**src/rtl/seg7_scan_driver_pkg.sv**
```systemverilog
// Shared definitions for the multiplexed 7-segment scan driver:
// segment bit positions, the blank pattern and the hex glyph table.
package seg7_scan_driver_pkg;

  localparam int PHASE_W = 4;
  typedef logic [PHASE_W-1:0] phase_t;

  // SEG bus layout, bit7..0 = a b c d e f g dp, all active-low
  localparam int SEG_DP = 0;
  localparam logic [7:0] SEG_BLANK = 8'hFF;

  typedef logic [6:0] glyph_t;

  // Active-low a..g patterns for 0-9, A, b, C, d, E, F
  function automatic glyph_t hex_glyph(input logic [3:0] nib);
    glyph_t g;
    case (nib)
      4'h0:    g = 7'b0000001;
      4'h1:    g = 7'b1001111;
      4'h2:    g = 7'b0010010;
      4'h3:    g = 7'b0000110;
      4'h4:    g = 7'b1001100;
      4'h5:    g = 7'b0100100;
      4'h6:    g = 7'b0100000;
      4'h7:    g = 7'b0001111;
      4'h8:    g = 7'b0000000;
      4'h9:    g = 7'b0000100;
      4'hA:    g = 7'b0001000;
      4'hB:    g = 7'b1100000;
      4'hC:    g = 7'b0110001;
      4'hD:    g = 7'b1000010;
      4'hE:    g = 7'b0110000;
      default: g = 7'b0111000;
    endcase
    return g;
  endfunction

endpackage

```
**src/rtl/seg7_scan_driver_if.sv**
```systemverilog
// Host/display bundle for seg7_scan_driver. The master side loads the
// display word and watches the pins; the slave side is the driver itself.
interface seg7_scan_driver_if #(
  parameter int DIGITS = 4
);
  logic                  load_i;
  logic [4*DIGITS-1:0]   data_i;
  logic [DIGITS-1:0]     dp_i;
  logic [DIGITS-1:0]     en_i;
  logic                  lzs_i;
  logic [3:0]            bright_i;
  logic [7:0]            seg_o;
  logic [DIGITS-1:0]     an_o;
  logic                  frame_o;

  modport master (
    output load_i, data_i, dp_i, en_i, lzs_i, bright_i,
    input  seg_o, an_o, frame_o
  );

  modport slave (
    input  load_i, data_i, dp_i, en_i, lzs_i, bright_i,
    output seg_o, an_o, frame_o
  );
endinterface

```
**src/rtl/seg7_scan_driver_decode.sv**
```systemverilog
// Combinational nibble -> active-low 7-segment glyph, reusable outside
// the scan driver.
module seg7_decode
  import seg7_scan_driver_pkg::*;
(
  input  logic [3:0] nib_i,
  output glyph_t     glyph_o
);

  // Pure table lookup
  always_comb glyph_o = hex_glyph(nib_i);

endmodule

```
**src/rtl/seg7_scan_driver.sv**
```systemverilog
// N-digit multiplexed 7-segment scan driver: prescaler, 16-phase PWM,
// digit scan, shadowed display word with leading-zero suppression.
// SEG/AN/FRAME are registered and change only on the edge that ends a
// prescaler tick, so AN moves atomically from one digit to the next.
module seg7_scan_driver
  import seg7_scan_driver_pkg::*;
#(
  parameter int DIGITS   = 4,
  parameter int SCAN_DIV = 3125,
  parameter int DIV_W    = 12
) (
  input  logic               clk,
  input  logic               rst,
  seg7_scan_driver_if.slave  bus
);

  localparam int DIG_W = (DIGITS > 1) ? $clog2(DIGITS) : 1;

  logic [DIV_W-1:0]     div_q, div_d;
  logic                 tick;
  phase_t               phase_q, phase_d;
  logic [DIG_W-1:0]     dig_q, dig_d;

  logic [4*DIGITS-1:0]  data_q;
  logic [DIGITS-1:0]    dp_q, en_q;
  logic                 lzs_q;

  logic [DIGITS-1:0]    supp, lit;
  logic [3:0]           cur_nib;
  glyph_t               glyph;

  logic [7:0]           seg_q, seg_d;
  logic [DIGITS-1:0]    an_q, an_d;
  logic                 frame_q, frame_d;

  // Prescaler wrap, phase/digit advance and frame marker
  always_comb begin
    tick    = (div_q == DIV_W'(SCAN_DIV - 1));
    div_d   = tick ? '0 : div_q + DIV_W'(1);
    phase_d = phase_q;
    dig_d   = dig_q;
    frame_d = 1'b0;
    if (tick) begin
      phase_d = phase_q + phase_t'(1);
      if (phase_q == phase_t'(15)) begin
        if (dig_q == DIG_W'(DIGITS - 1)) begin
          dig_d   = '0;
          frame_d = 1'b1;
        end else begin
          dig_d = dig_q + DIG_W'(1);
        end
      end
    end
  end

  // Leading-zero mask: a digit goes dark while it and everything above it
  // is zero, unless its own decimal point is requested; digit 0 always shows
  always_comb begin
    logic zero_run;
    zero_run = 1'b1;
    supp     = '0;
    for (int i = DIGITS - 1; i >= 1; i--) begin
      zero_run = zero_run & (data_q[4*i +: 4] == 4'h0);
      supp[i]  = lzs_q & zero_run & ~dp_q[i];
    end
    lit = en_q & ~supp;
  end

  // The digit about to be shown is the one the counters move to
  assign cur_nib = data_q[{dig_d, 2'b00} +: 4];

  seg7_decode u_decode (
    .nib_i   (cur_nib),
    .glyph_o (glyph)
  );

  // Output next-state: only refreshed on a tick, from the current shadows
  always_comb begin
    seg_d = seg_q;
    an_d  = an_q;
    if (tick) begin
      seg_d = SEG_BLANK;
      an_d  = '1;
      if (lit[dig_d]) begin
        seg_d         = {glyph, 1'b1};
        seg_d[SEG_DP] = ~dp_q[dig_d];
        if (phase_d <= bus.bright_i) an_d[dig_d] = 1'b0;
      end
    end
  end

  // Scan counters
  always_ff @(posedge clk or posedge rst) begin
    if (rst) begin
      div_q   <= '0;
      phase_q <= '0;
      dig_q   <= '0;
    end else begin
      div_q   <= div_d;
      phase_q <= phase_d;
      dig_q   <= dig_d;
    end
  end

  // Shadow registers, captured on LOAD; last LOAD wins
  always_ff @(posedge clk or posedge rst) begin
    if (rst) begin
      data_q <= '0;
      dp_q   <= '0;
      en_q   <= '0;
      lzs_q  <= 1'b0;
    end else if (bus.load_i) begin
      data_q <= bus.data_i;
      dp_q   <= bus.dp_i;
      en_q   <= bus.en_i;
      lzs_q  <= bus.lzs_i;
    end
  end

  // Registered display pins; reset blanks the display immediately
  always_ff @(posedge clk or posedge rst) begin
    if (rst) begin
      seg_q   <= SEG_BLANK;
      an_q    <= '1;
      frame_q <= 1'b0;
    end else begin
      seg_q   <= seg_d;
      an_q    <= an_d;
      frame_q <= frame_d;
    end
  end

  assign bus.seg_o   = seg_q;
  assign bus.an_o    = an_q;
  assign bus.frame_o = frame_q;

endmodule

```
**src/flat_wrapper.sv**
```systemverilog
// flat-port wrapper written by rule: the top's interface ports become plain ports
module seg7_scan_driver_flat import seg7_scan_driver_pkg::*;
#(
  parameter int DIGITS   = 4,
  parameter int SCAN_DIV = 3125,
  parameter int DIV_W    = 12
)
  (clk, rst, bus_load_i, bus_data_i, bus_dp_i, bus_en_i, bus_lzs_i, bus_bright_i, bus_seg_o, bus_an_o, bus_frame_o);
  seg7_scan_driver_if #(.DIGITS(DIGITS)) bus_i ();
  input  logic clk;
  input  logic rst;
  input wire logic [$bits(bus_i.load_i)-1:0] bus_load_i;
  input wire logic [$bits(bus_i.data_i)-1:0] bus_data_i;
  input wire logic [$bits(bus_i.dp_i)-1:0] bus_dp_i;
  input wire logic [$bits(bus_i.en_i)-1:0] bus_en_i;
  input wire logic [$bits(bus_i.lzs_i)-1:0] bus_lzs_i;
  input wire logic [$bits(bus_i.bright_i)-1:0] bus_bright_i;
  output wire logic [$bits(bus_i.seg_o)-1:0] bus_seg_o;
  output wire logic [$bits(bus_i.an_o)-1:0] bus_an_o;
  output wire logic [$bits(bus_i.frame_o)-1:0] bus_frame_o;
  assign bus_i.load_i = bus_load_i;
  assign bus_i.data_i = bus_data_i;
  assign bus_i.dp_i = bus_dp_i;
  assign bus_i.en_i = bus_en_i;
  assign bus_i.lzs_i = bus_lzs_i;
  assign bus_i.bright_i = bus_bright_i;
  assign bus_seg_o = bus_i.seg_o;
  assign bus_an_o = bus_i.an_o;
  assign bus_frame_o = bus_i.frame_o;
  seg7_scan_driver #(.DIGITS(DIGITS), .SCAN_DIV(SCAN_DIV), .DIV_W(DIV_W)) u_core (.clk(clk), .rst(rst), .bus(bus_i));
endmodule
```
**config.mk**
```make
export PLATFORM = ihp-sg13g2
export DESIGN_NAME = seg7_scan_driver_flat
export DESIGN_NICKNAME = d
export VERILOG_FILES = /design/src/rtl/seg7_scan_driver_pkg.sv /design/src/rtl/seg7_scan_driver_if.sv /design/src/rtl/seg7_scan_driver_decode.sv /design/src/rtl/seg7_scan_driver.sv /design/src/flat_wrapper.sv
export SDC_FILE = /design/constraint.sdc
export NUM_CORES = 1
export LEC_CHECK = 0
export BUFFER_PORTS_ARGS = -buffer_cell sg13g2_buf_2
export CORE_MARGIN = 22
export CORE_UTILIZATION = 46
export CTS_CLUSTER_DIAMETER = 150
export DETAILED_ROUTE_END_ITERATION = 8
export HOLD_SLACK_MARGIN = 0.02
export PLACE_DENSITY_LB_ADDON = 0.12
export SYNTH_ARGS = -nofsm -noshare
export SYNTH_HDL_FRONTEND = slang
export SYNTH_SLANG_ARGS = --single-unit
```
**constraint.sdc**
```tcl
create_clock -name clk -period 1.8 [get_ports clk]
set_clock_uncertainty 0.05 [all_clocks]
set_input_delay 0.18 -clock clk [delete_from_list [all_inputs] [get_ports clk]]
set_output_delay 0.18 -clock clk [all_outputs]
set_load 0.03 [all_outputs]
```
==> results of run 1 <==
timing repair:
action,4_1_cts,5_1_grt
pin swaps,2,18
hold endpoints to repair,0,1
setup buffers,3,16
resized for setup,0,31
setup endpoints to repair,4,7
hold buffers,0,1
worst max-delay path by stage:
stage	from	to	depth (start not counted)
after floorplan	u_core.div_q[9]	u_core.bus.seg_o[4]	10
after global placement	u_core.div_q[9]	u_core.bus.seg_o[4]	9
after detailed placement	u_core.phase_q[2]	u_core.bus.seg_o[4]	9
after CTS	u_core.phase_q[2]	u_core.bus.seg_o[4]	9
after global routing	u_core.div_q[9]	u_core.bus.seg_o[6]	9
final	u_core.div_q[8]	u_core.bus.seg_o[5]	11
report_power, final:
group          internal, mW  switching (mW)
clock network         0.185           0.264
logic                 0.113           0.111
registers              1.71          0.0269
Yosys cell counts, drive strengths merged:
cell type	number
nor4	21
nand4	6
nor2	24
nand3	9
buf	31
mux4	1
a221oi	5
or3	1
a21oi	32
nand2b	8
inv	24
o21ai	30
or4	2
and4	14
nand2	43
mux2	28
dfrbpq	56
or2	10
and2	7
a22oi	12
xnor2	10
nor2b	2
nor3	4
a21o	11
xor2	6
and3	1
kinds of logic after synthesis:
family          share of synthesized area [%]
mux                                      8.59
flops                                    43.2
simple gates                             23.1
xor+xnor                                 3.65
compound gates                           14.3
buf+inv                                  7.14
layout make-up:
type,instances,area (sq um),area share [%]
inverter,24,131,1.75
sequential,56,2750,36.7
timing repair buffer,140,1240,16.7
multi-input combinational,287,3220,43.1
clock buffer,9,131,1.75
state kept, by name (all words and copies together) (netlist names):
register / cells
u_core.bus.an_o: 4
u_core.bus.frame_o: 1
u_core.bus.seg_o: 8
u_core.data_q: 16
u_core.dig_q: 2
u_core.div_q: 12
u_core.dp_q: 4
u_core.en_q: 4
u_core.lzs_q: 1
u_core.phase_q: 4
critical path: stages, from the launching register on:
cell and delay [ps]:
dfrbpq_1 200, nand2b_1 120, nor4_2 200, buf_8 130, buf_1 100, a21oi_1 70
o21ai_1 100, buf_2 130, buf_1 110, nand4_1 130, a221oi_1 210, a21o_1 110
metrics by stage:
step                instances  TNS, ps  power [mW]
floorplan                 398        0        1.89
global placement          487        0        1.96
CTS                       499        0        2.42
global route              516     -126        2.50
detailed placement        487    -31.0        1.97
finish                    516        0        2.41
per-layer routing:
| metal | up-vias | routed length (um) |
|---|---|---|
| Metal4 | 0 | 633 |
| Metal5 | - | 0 |
| Metal3 | 107 | 5730 |
| Metal2 | 1426 | 6520 |
| Metal1 | 1683 | - |
==> metrics.cfg, run 1 <==
[drt]
firstDrtPassIters = 4
drtIter0Drc = 225
vias = 3216
via_per_inst = 6.23
ant_nets = 0
route.detailed.drc = 0
drt-total-wl_um = 12900
routedWlPerCell_um = 25.0

[floorplan]
rows = 30
die_h_um = 162
core_sq_mm = 0.0133
num_io_pins = 45
initial_core_util_pct = 47.9
tapCellCount = 0
fp.dieW_um = 162
die_area_sq_mm = 0.0261

[critical_path]
crit_required_ps = 1870
crit_path_start_kind = register
rr_startpoint = u_core.div_q[8]
end_kind = register
ff2ff_path_depth = 11
regToRegSetupSlack_ps = 30
crit_fanout = 8
reg2reg_to = u_core.bus.seg_o[5]
critPathKind = register to register
worstPathArrival_ps = 1840

[final_layout]
fin_area_sq_mm = 0.00748
area_delta_synth_final_pct = 17.6
fin_util_pct = 56.3
nNetsFinal = 550
antenna_cells = 0
layout_commonest_cell = buf_1
final_layout_size_suffix_gt1_share_pct = 19.4
final_cell_mix = 67 x buf_1, 64 x buf_2, 55 x dfrbpq_1
fill_cells = 723

[logic_synthesis]
seq_area_frac_synth_pct = 43.2
yosys_warnings = 1
synth_nets = 430
synth_seq_cells = 56
yosysTopAreaCell = dfrbpq_1
yosysTopAreaCellShare_pct = 43.2
synth_area_leaders = dfrbpq_1 43%, mux2_1 8.0%, nand2_1 4.9%, a21oi_1 4.4%, o21ai_1 4.3%
mappedNetlistArea_sq_mm = 0.00636
syn_inst = 398
ys_types = 33
syn_avg_cell_area_sq_um = 16.0

[grt]
grt_pass1_vias = 3230
track_usage_pct = 6.59
grt_antenna_before_repair = 0
grt_max_degree = 9
grtUsagemetal2_pct = 16.2
grt_busiest_layer = Metal2
grt_util_metal4_pct = 0.0877
grt_pass1_wl_um = 19700
globalRoute.totalOverflow = 0
grt_use_metal3_pct = 10.7

[hold_path]
min_to = u_core.data_q[2]
min_path_cells = 3
hp-start = bus_data_i[2]
hp-class = input pin to register

[timing]
drv_fanout = 0
setup_violations = 0
fmax_mhz = 564
hold_viol = 0
period_needed_ps = 1770
slew_headroom_pct = 89.6
tightest_slew_ps = 261
finalCritPeriodShare_pct = 98.4
fin_ws_ps = 28.0
hold_slack_ps = 55.8
slew_violations = 0
rsz0062_at_grt = true

[placed_design]
place_area_sq_mm = 0.00705
preCtsSetupSlack_ps = -31.0
gp_congestion = 0.497
dpl.hpwl_um = 9960
port_buffers = 44

[clock_tree]
cts-buffers-inserted = 9
cts_max_level = 3
insertion_delay_ps = 240
ctsLongestPathBuffers = 2
cts_tree = done
clk_pin_slew_ps = 60
clkSinkCount = 56
cts_root_buffer = buf_4

[run]
maxCapViolCount = 0

[pwr]
peakVddDrop_mv = 2.87
p_leak_nw = 404
p_per_area_mw_per_mm2 = 322

[run_status]
outcome = complete, no violations

Power figures use the tool's default switching activity.
==> run 2: changes to the inputs <==
Settings changed: CORE_UTILIZATION 46 to 53, REMOVE_ABC_BUFFERS set to 1.
==> run 2 against run 1 <==
Sequential share of layout area increased by 0.58 points; critical path type unchanged; maximum frequency increased by 3.7%; cell area decreased by 1.6%.
==> metrics.cfg, run 2 (synthesis results as in run 1) <==
[run_status]
outcome = complete, no violations

[placed_design]
dpl.hpwl_um = 9560
place_area_sq_mm = 0.00698
port_buffers = 44
gp_congestion = 0.508
placed_cells_incl_taps = 481

[grt]
grt_antenna_before_repair = 0
grt_util_metal4_pct = 0
globalRoute.totalOverflow = 0
grt_use_metal3_pct = 11.2
grt_max_degree = 9
track_usage_pct = 6.95
grt_pass1_wl_um = 19000
grt_pass1_vias = 3089
grtUsagemetal2_pct = 17.3
grt_busiest_layer = Metal2

[timing]
fmax_mhz = 585
hold_viol = 0
rsz0062_at_grt = true
drv_fanout = 0
slew_headroom_pct = 90.0
slew_violations = 0
period_needed_ps = 1710
finalCritPeriodShare_pct = 94.9
tightest_slew_ps = 252
setup_violations = 0

[final_layout]
area_delta_synth_final_pct = 15.8
antenna_cells = 0
final_layout_size_suffix_gt1_share_pct = 18.9
regMostFlops = u_core.data_q
largest_reg_flops = 16
fin_area_sq_mm = 0.00736
fin_cells = 503
fin_util_pct = 63.8
nNetsFinal = 537
final_cell_mix = 60 x buf_1, 59 x buf_2, 55 x dfrbpq_1
layout_commonest_cell = buf_1
fill_cells = 590

[pwr]
power.internal_mw = 2.01
peakVddDrop_mv = 6.53
p_sw_mw = 0.380
p_per_area_mw_per_mm2 = 324
p_comb_share_pct = 9.0
switching_share_pct = 15.9
clkPwrFrac_pct = 18.1
p_leak_nw = 299
seq_power_share_pct = 72.9

[critical_path]
end_kind = register
regToRegSetupSlack_ps = 90
crit_required_ps = 1870
worstPathArrival_ps = 1780
crit_fanout = 8
cp-endpoint = u_core.bus.seg_o[2]
crit_path_start_kind = register
critPathMaxStageDelay_ps = 260
reg2reg_to = u_core.bus.seg_o[2]
ff2ff_path_depth = 12
crit_slowest_cell = or4_1
rr_startpoint = u_core.div_q[1]
crit_start = u_core.div_q[1]
path_cells = or4_1, nor2_2, buf_2, buf_8, buf_2, and4_1, nor4_2, a22oi_1, buf_4, buf_1, a22oi_1, a21o_1
critPathKind = register to register

[clock_tree]
insertion_delay_ps = 240
cts_tree = done
clk_pin_slew_ps = 50
cts-buffers-inserted = 9
clkSinkCount = 56
cts_root_buffer = buf_4
cts_max_level = 3
holdBufCountCts = 0
ctsLongestPathBuffers = 2

[drt]
ant_nets = 0
drt-total-wl_um = 12100
via_per_inst = 6.31
firstDrtPassIters = 4
vias = 3176
drtIter0Drc = 206
route.detailed.drc = 0
routedWlPerCell_um = 24.1

[floorplan]
fp.dieW_um = 154
core_sq_mm = 0.0115
tapCellCount = 0
die_area_sq_mm = 0.0236
die_h_um = 154
num_io_pins = 45
rows = 28
initial_core_util_pct = 55.1

[hold_path]
hp-class = input pin to register

[run]
maxCapViolCount = 0

==> run 2: changes by cell type in the layout (fill, tap and decap cells not counted), moves of 2 or more <==
| cell | before | now |
|---|---|---|
| buf_4 | 12 | 14 |
| a21oi_2 | 4 | 1 |
| buf_2 | 64 | 59 |
| buf_1 | 67 | 60 |
| buf_8 | 5 | 3 |
| nor4_1 | 12 | 9 |
| a21oi_1 | 28 | 31 |
| nor4_2 | 9 | 12 |
==> run 2: routing by layer <==
layer   share of wire [%]  wire [um]
Metal2                 51       6220
Metal3                 45       5490
Metal4                3.2        386
Metal5               0.15         18
==> run 2: repair_timing <==
item | 4_1_cts | 5_1_grt
endpoints found under the setup margin | 0 | 7
resized for setup | 0 | 23
setup buffers | 0 | 13
==> run 2: worst min-delay path by stage <==
stage | from | endpoint | slack [ps] | cells past startpoint
after floorplan | bus_load_i | u_core.data_q[15] | 200 | 1
final | bus_data_i[15] | u_core.data_q[15] | 50 | 3
after detailed placement | u_core.bus.seg_o[4] | u_core.bus.seg_o[4] | 230 | 2
after global routing | bus_data_i[15] | u_core.data_q[15] | 30 | 3
after global placement | u_core.bus.seg_o[4] | u_core.bus.seg_o[4] | 230 | 2
after CTS | bus_data_i[15] | u_core.data_q[15] | 40 | 3
==> run 2: critical path, delay by kind of cell (launching register included) <==
kind / cells / cell delay, ps
and+or+nand+nor: 4 / 590
buffers and inverters: 5 / 480
AOI/OAI and AO/OA: 3 / 280
DFF: 1 / 200
==> run 2: power by group through the flow <==
stage                     clock (mW)  combinational, mW  sequential [mW]
after floorplan                    0              0.134             1.75
after global placement             0              0.203             1.76
after detailed placement           0              0.205             1.76
after CTS                      0.449              0.206             1.74
after global routing           0.500              0.236             1.74
final                          0.431              0.215             1.74
==> run 2: area by class of cell <==
class | count | area [sq um] | area share, %
multi-input combinational | 287 | 3240 | 44.0
sequential | 56 | 2750 | 37.3
timing repair buffer | 127 | 1110 | 15.1
clock buffer | 9 | 131 | 1.78
inverter | 24 | 131 | 1.78
==> run 2: per-stage QoR <==
step / setup TNS, ps / power (mW) / setup slack [ps] / hold WS [ps]
2_1_floorplan: -1860 / 1.89 / -323 / 204
3_3_place_gp: 0 / 1.96 / 40.5 / 226
3_5_place_dp: 0 / 1.97 / 31.7 / 228
4_1_cts: 0 / 2.39 / 6.94 / 36.7
5_1_grt: -3.11 / 2.48 / -2.07 / 25.6
6_report: 0 / 2.39 / 91.4 / 52.4
==> run 3: changes to the inputs <==
Settings changed: CORE_UTILIZATION 53 to 54, CTS_BUF_LIST set to sg13g2_buf_8.
==> run 3 against run 2 <==
Final cell count shrank 1.4%; worst setup slack worse by 12 ps; register-to-register slack is essentially flat; sequential share of layout area shrank 0.16 points; critical path type unchanged; largest power group unchanged.
==> metrics.cfg, run 3 (synthesis results as in run 1) <==
[run_status]
outcome = complete, no violations

[drt]
vias = 3122
drtIter0Drc = 179
via_per_inst = 6.29
route.detailed.drc = 0
firstDrtPassIters = 4
drt-total-wl_um = 11900
routedWlPerCell_um = 24.0
ant_nets = 0

[final_layout]
area_delta_synth_final_pct = 16.3
largest_reg_flops = 16
fin_cells = 496
final_layout_size_suffix_gt1_share_pct = 18.5
nNetsFinal = 530
final_cell_mix = 55 x buf_2, 55 x buf_1, 55 x dfrbpq_1
regMostFlops = u_core.data_q
antenna_cells = 0

[critical_path]
crit_path_start_kind = register
end_kind = register
ff2ff_path_depth = 11
worstPathArrival_ps = 1730
crit_required_ps = 1810
crit_fanout = 5
critPathKind = register to register
rr_startpoint = u_core.div_q[8]
reg2reg_to = u_core.bus.seg_o[5]
regToRegSetupSlack_ps = 80

[clock_tree]
clk_pin_slew_ps = 30
ctsLongestPathBuffers = 2
cts-buffers-inserted = 9
cts_max_level = 3
clkSinkCount = 56
insertion_delay_ps = 180
cts_tree = done
cts_root_buffer = buf_8
holdBufCountCts = 0

[timing]
rsz0062_at_grt = false
hold_slack_ps = 116
finalCritPeriodShare_pct = 95.6
period_needed_ps = 1720
drv_fanout = 0
setup_violations = 0
slew_violations = 0
fmax_mhz = 581
slew_headroom_pct = 90.1
tightest_slew_ps = 247
hold_viol = 0

[floorplan]
die_h_um = 152
num_io_pins = 45
die_area_sq_mm = 0.0233
tapCellCount = 0
fp.dieW_um = 152
core_sq_mm = 0.0114
rows = 28
initial_core_util_pct = 55.6

[pwr]
p_leak_nw = 290
p_per_area_mw_per_mm2 = 354
peakVddDrop_mv = 4.55

[hold_path]
min_path_cells = 3
hp-start = bus_data_i[2]
hp-class = input pin to register
min_to = u_core.data_q[2]

[grt]
grt_max_degree = 9
grt_pass1_wl_um = 18800
grt_antenna_before_repair = 0
globalRoute.totalOverflow = 0
grt_pass1_vias = 3115
track_usage_pct = 6.94

[placed_design]
dpl.hpwl_um = 9460
port_buffers = 44
gp_congestion = 0.508
placed_cells_incl_taps = 478

[run]
maxCapViolCount = 0

[run 3: layer usage]
layer | vias to the layer above | part of all wire [%] | wire length (um) | track usage [%]
Metal1 | 1647 | - | - | -
Metal2 | 1396 | 51 | 6050 | 17.1
Metal3 | 77 | 45 | 5410 | 11.3
Metal4 | 2 | 3.7 | 440 | 0
Metal5 | - | 0.050 | 6 | 0
[run 3: how the worst max path moves through the flow]
stage | startpoint | endpoint | slack (ps) | cells after the start
2_1_floorplan | u_core.div_q[8] | u_core.bus.seg_o[4] | -320 | 7
3_3_place_gp | u_core.div_q[2] | u_core.bus.seg_o[7] | -20 | 9
3_5_place_dp | u_core.div_q[8] | u_core.bus.seg_o[4] | -30 | 9
4_1_cts | u_core.div_q[5] | u_core.bus.seg_o[6] | -8 | 9
5_1_grt | u_core.div_q[7] | u_core.bus.seg_o[7] | 2 | 10
6_report | u_core.div_q[8] | u_core.bus.seg_o[5] | 80 | 11
[run 3: repair_timing]
| item | CTS | global route |
|---|---|---|
| resized for setup | 1 | 16 |
| endpoints found under the setup margin | 4 | 7 |
| pin swaps | 0 | 14 |
| setup buffers | 0 | 9 |
| gates cloned | 0 | 0 |
[run 3: per-stage QoR]
step	cell area [sq um]	setup WS (ps)	power, mW	TNS [ps]	util [%]
floorplan	6030	-323	1.89	-1860	-
global placement	6990	-21.5	1.96	-52.4	61.2
detailed placement	6990	-28.5	1.97	-63.3	61.2
CTS	7220	-7.77	2.63	-7.77	63.1
global route	7390	2.48	2.71	0	64.7
finish	7390	79.4	2.62	0	64.7
[run 3: critical path: stages (launching register included)]
cell and delay, ps:
dfrbpq_1 190, nand2b_1 120, nor4_2 180, buf_8 120, buf_1 70, buf_1 120
a21oi_2 80, nor4_2 140, buf_2 130, a22oi_1 90, a221oi_1 210, a21o_1 110
[run 3: area by class of cell]
cell class | instances | area, sq um
clock buffers | 9 | 212
fillers | 599 | 4040
inverters | 24 | 131
multi-input cells | 287 | 3220
flip-flops and latches | 56 | 2750
repair buffers | 120 | 1080
[run 3: power breakdown]
| group | total [mW] | switching (mW) | internal (mW) |
|---|---|---|---|
| Combinational | 0.215 | 0.103 | 0.112 |
| Sequential | 1.75 | 0.0312 | 1.72 |
| Clock | 0.653 | 0.285 | 0.368 |
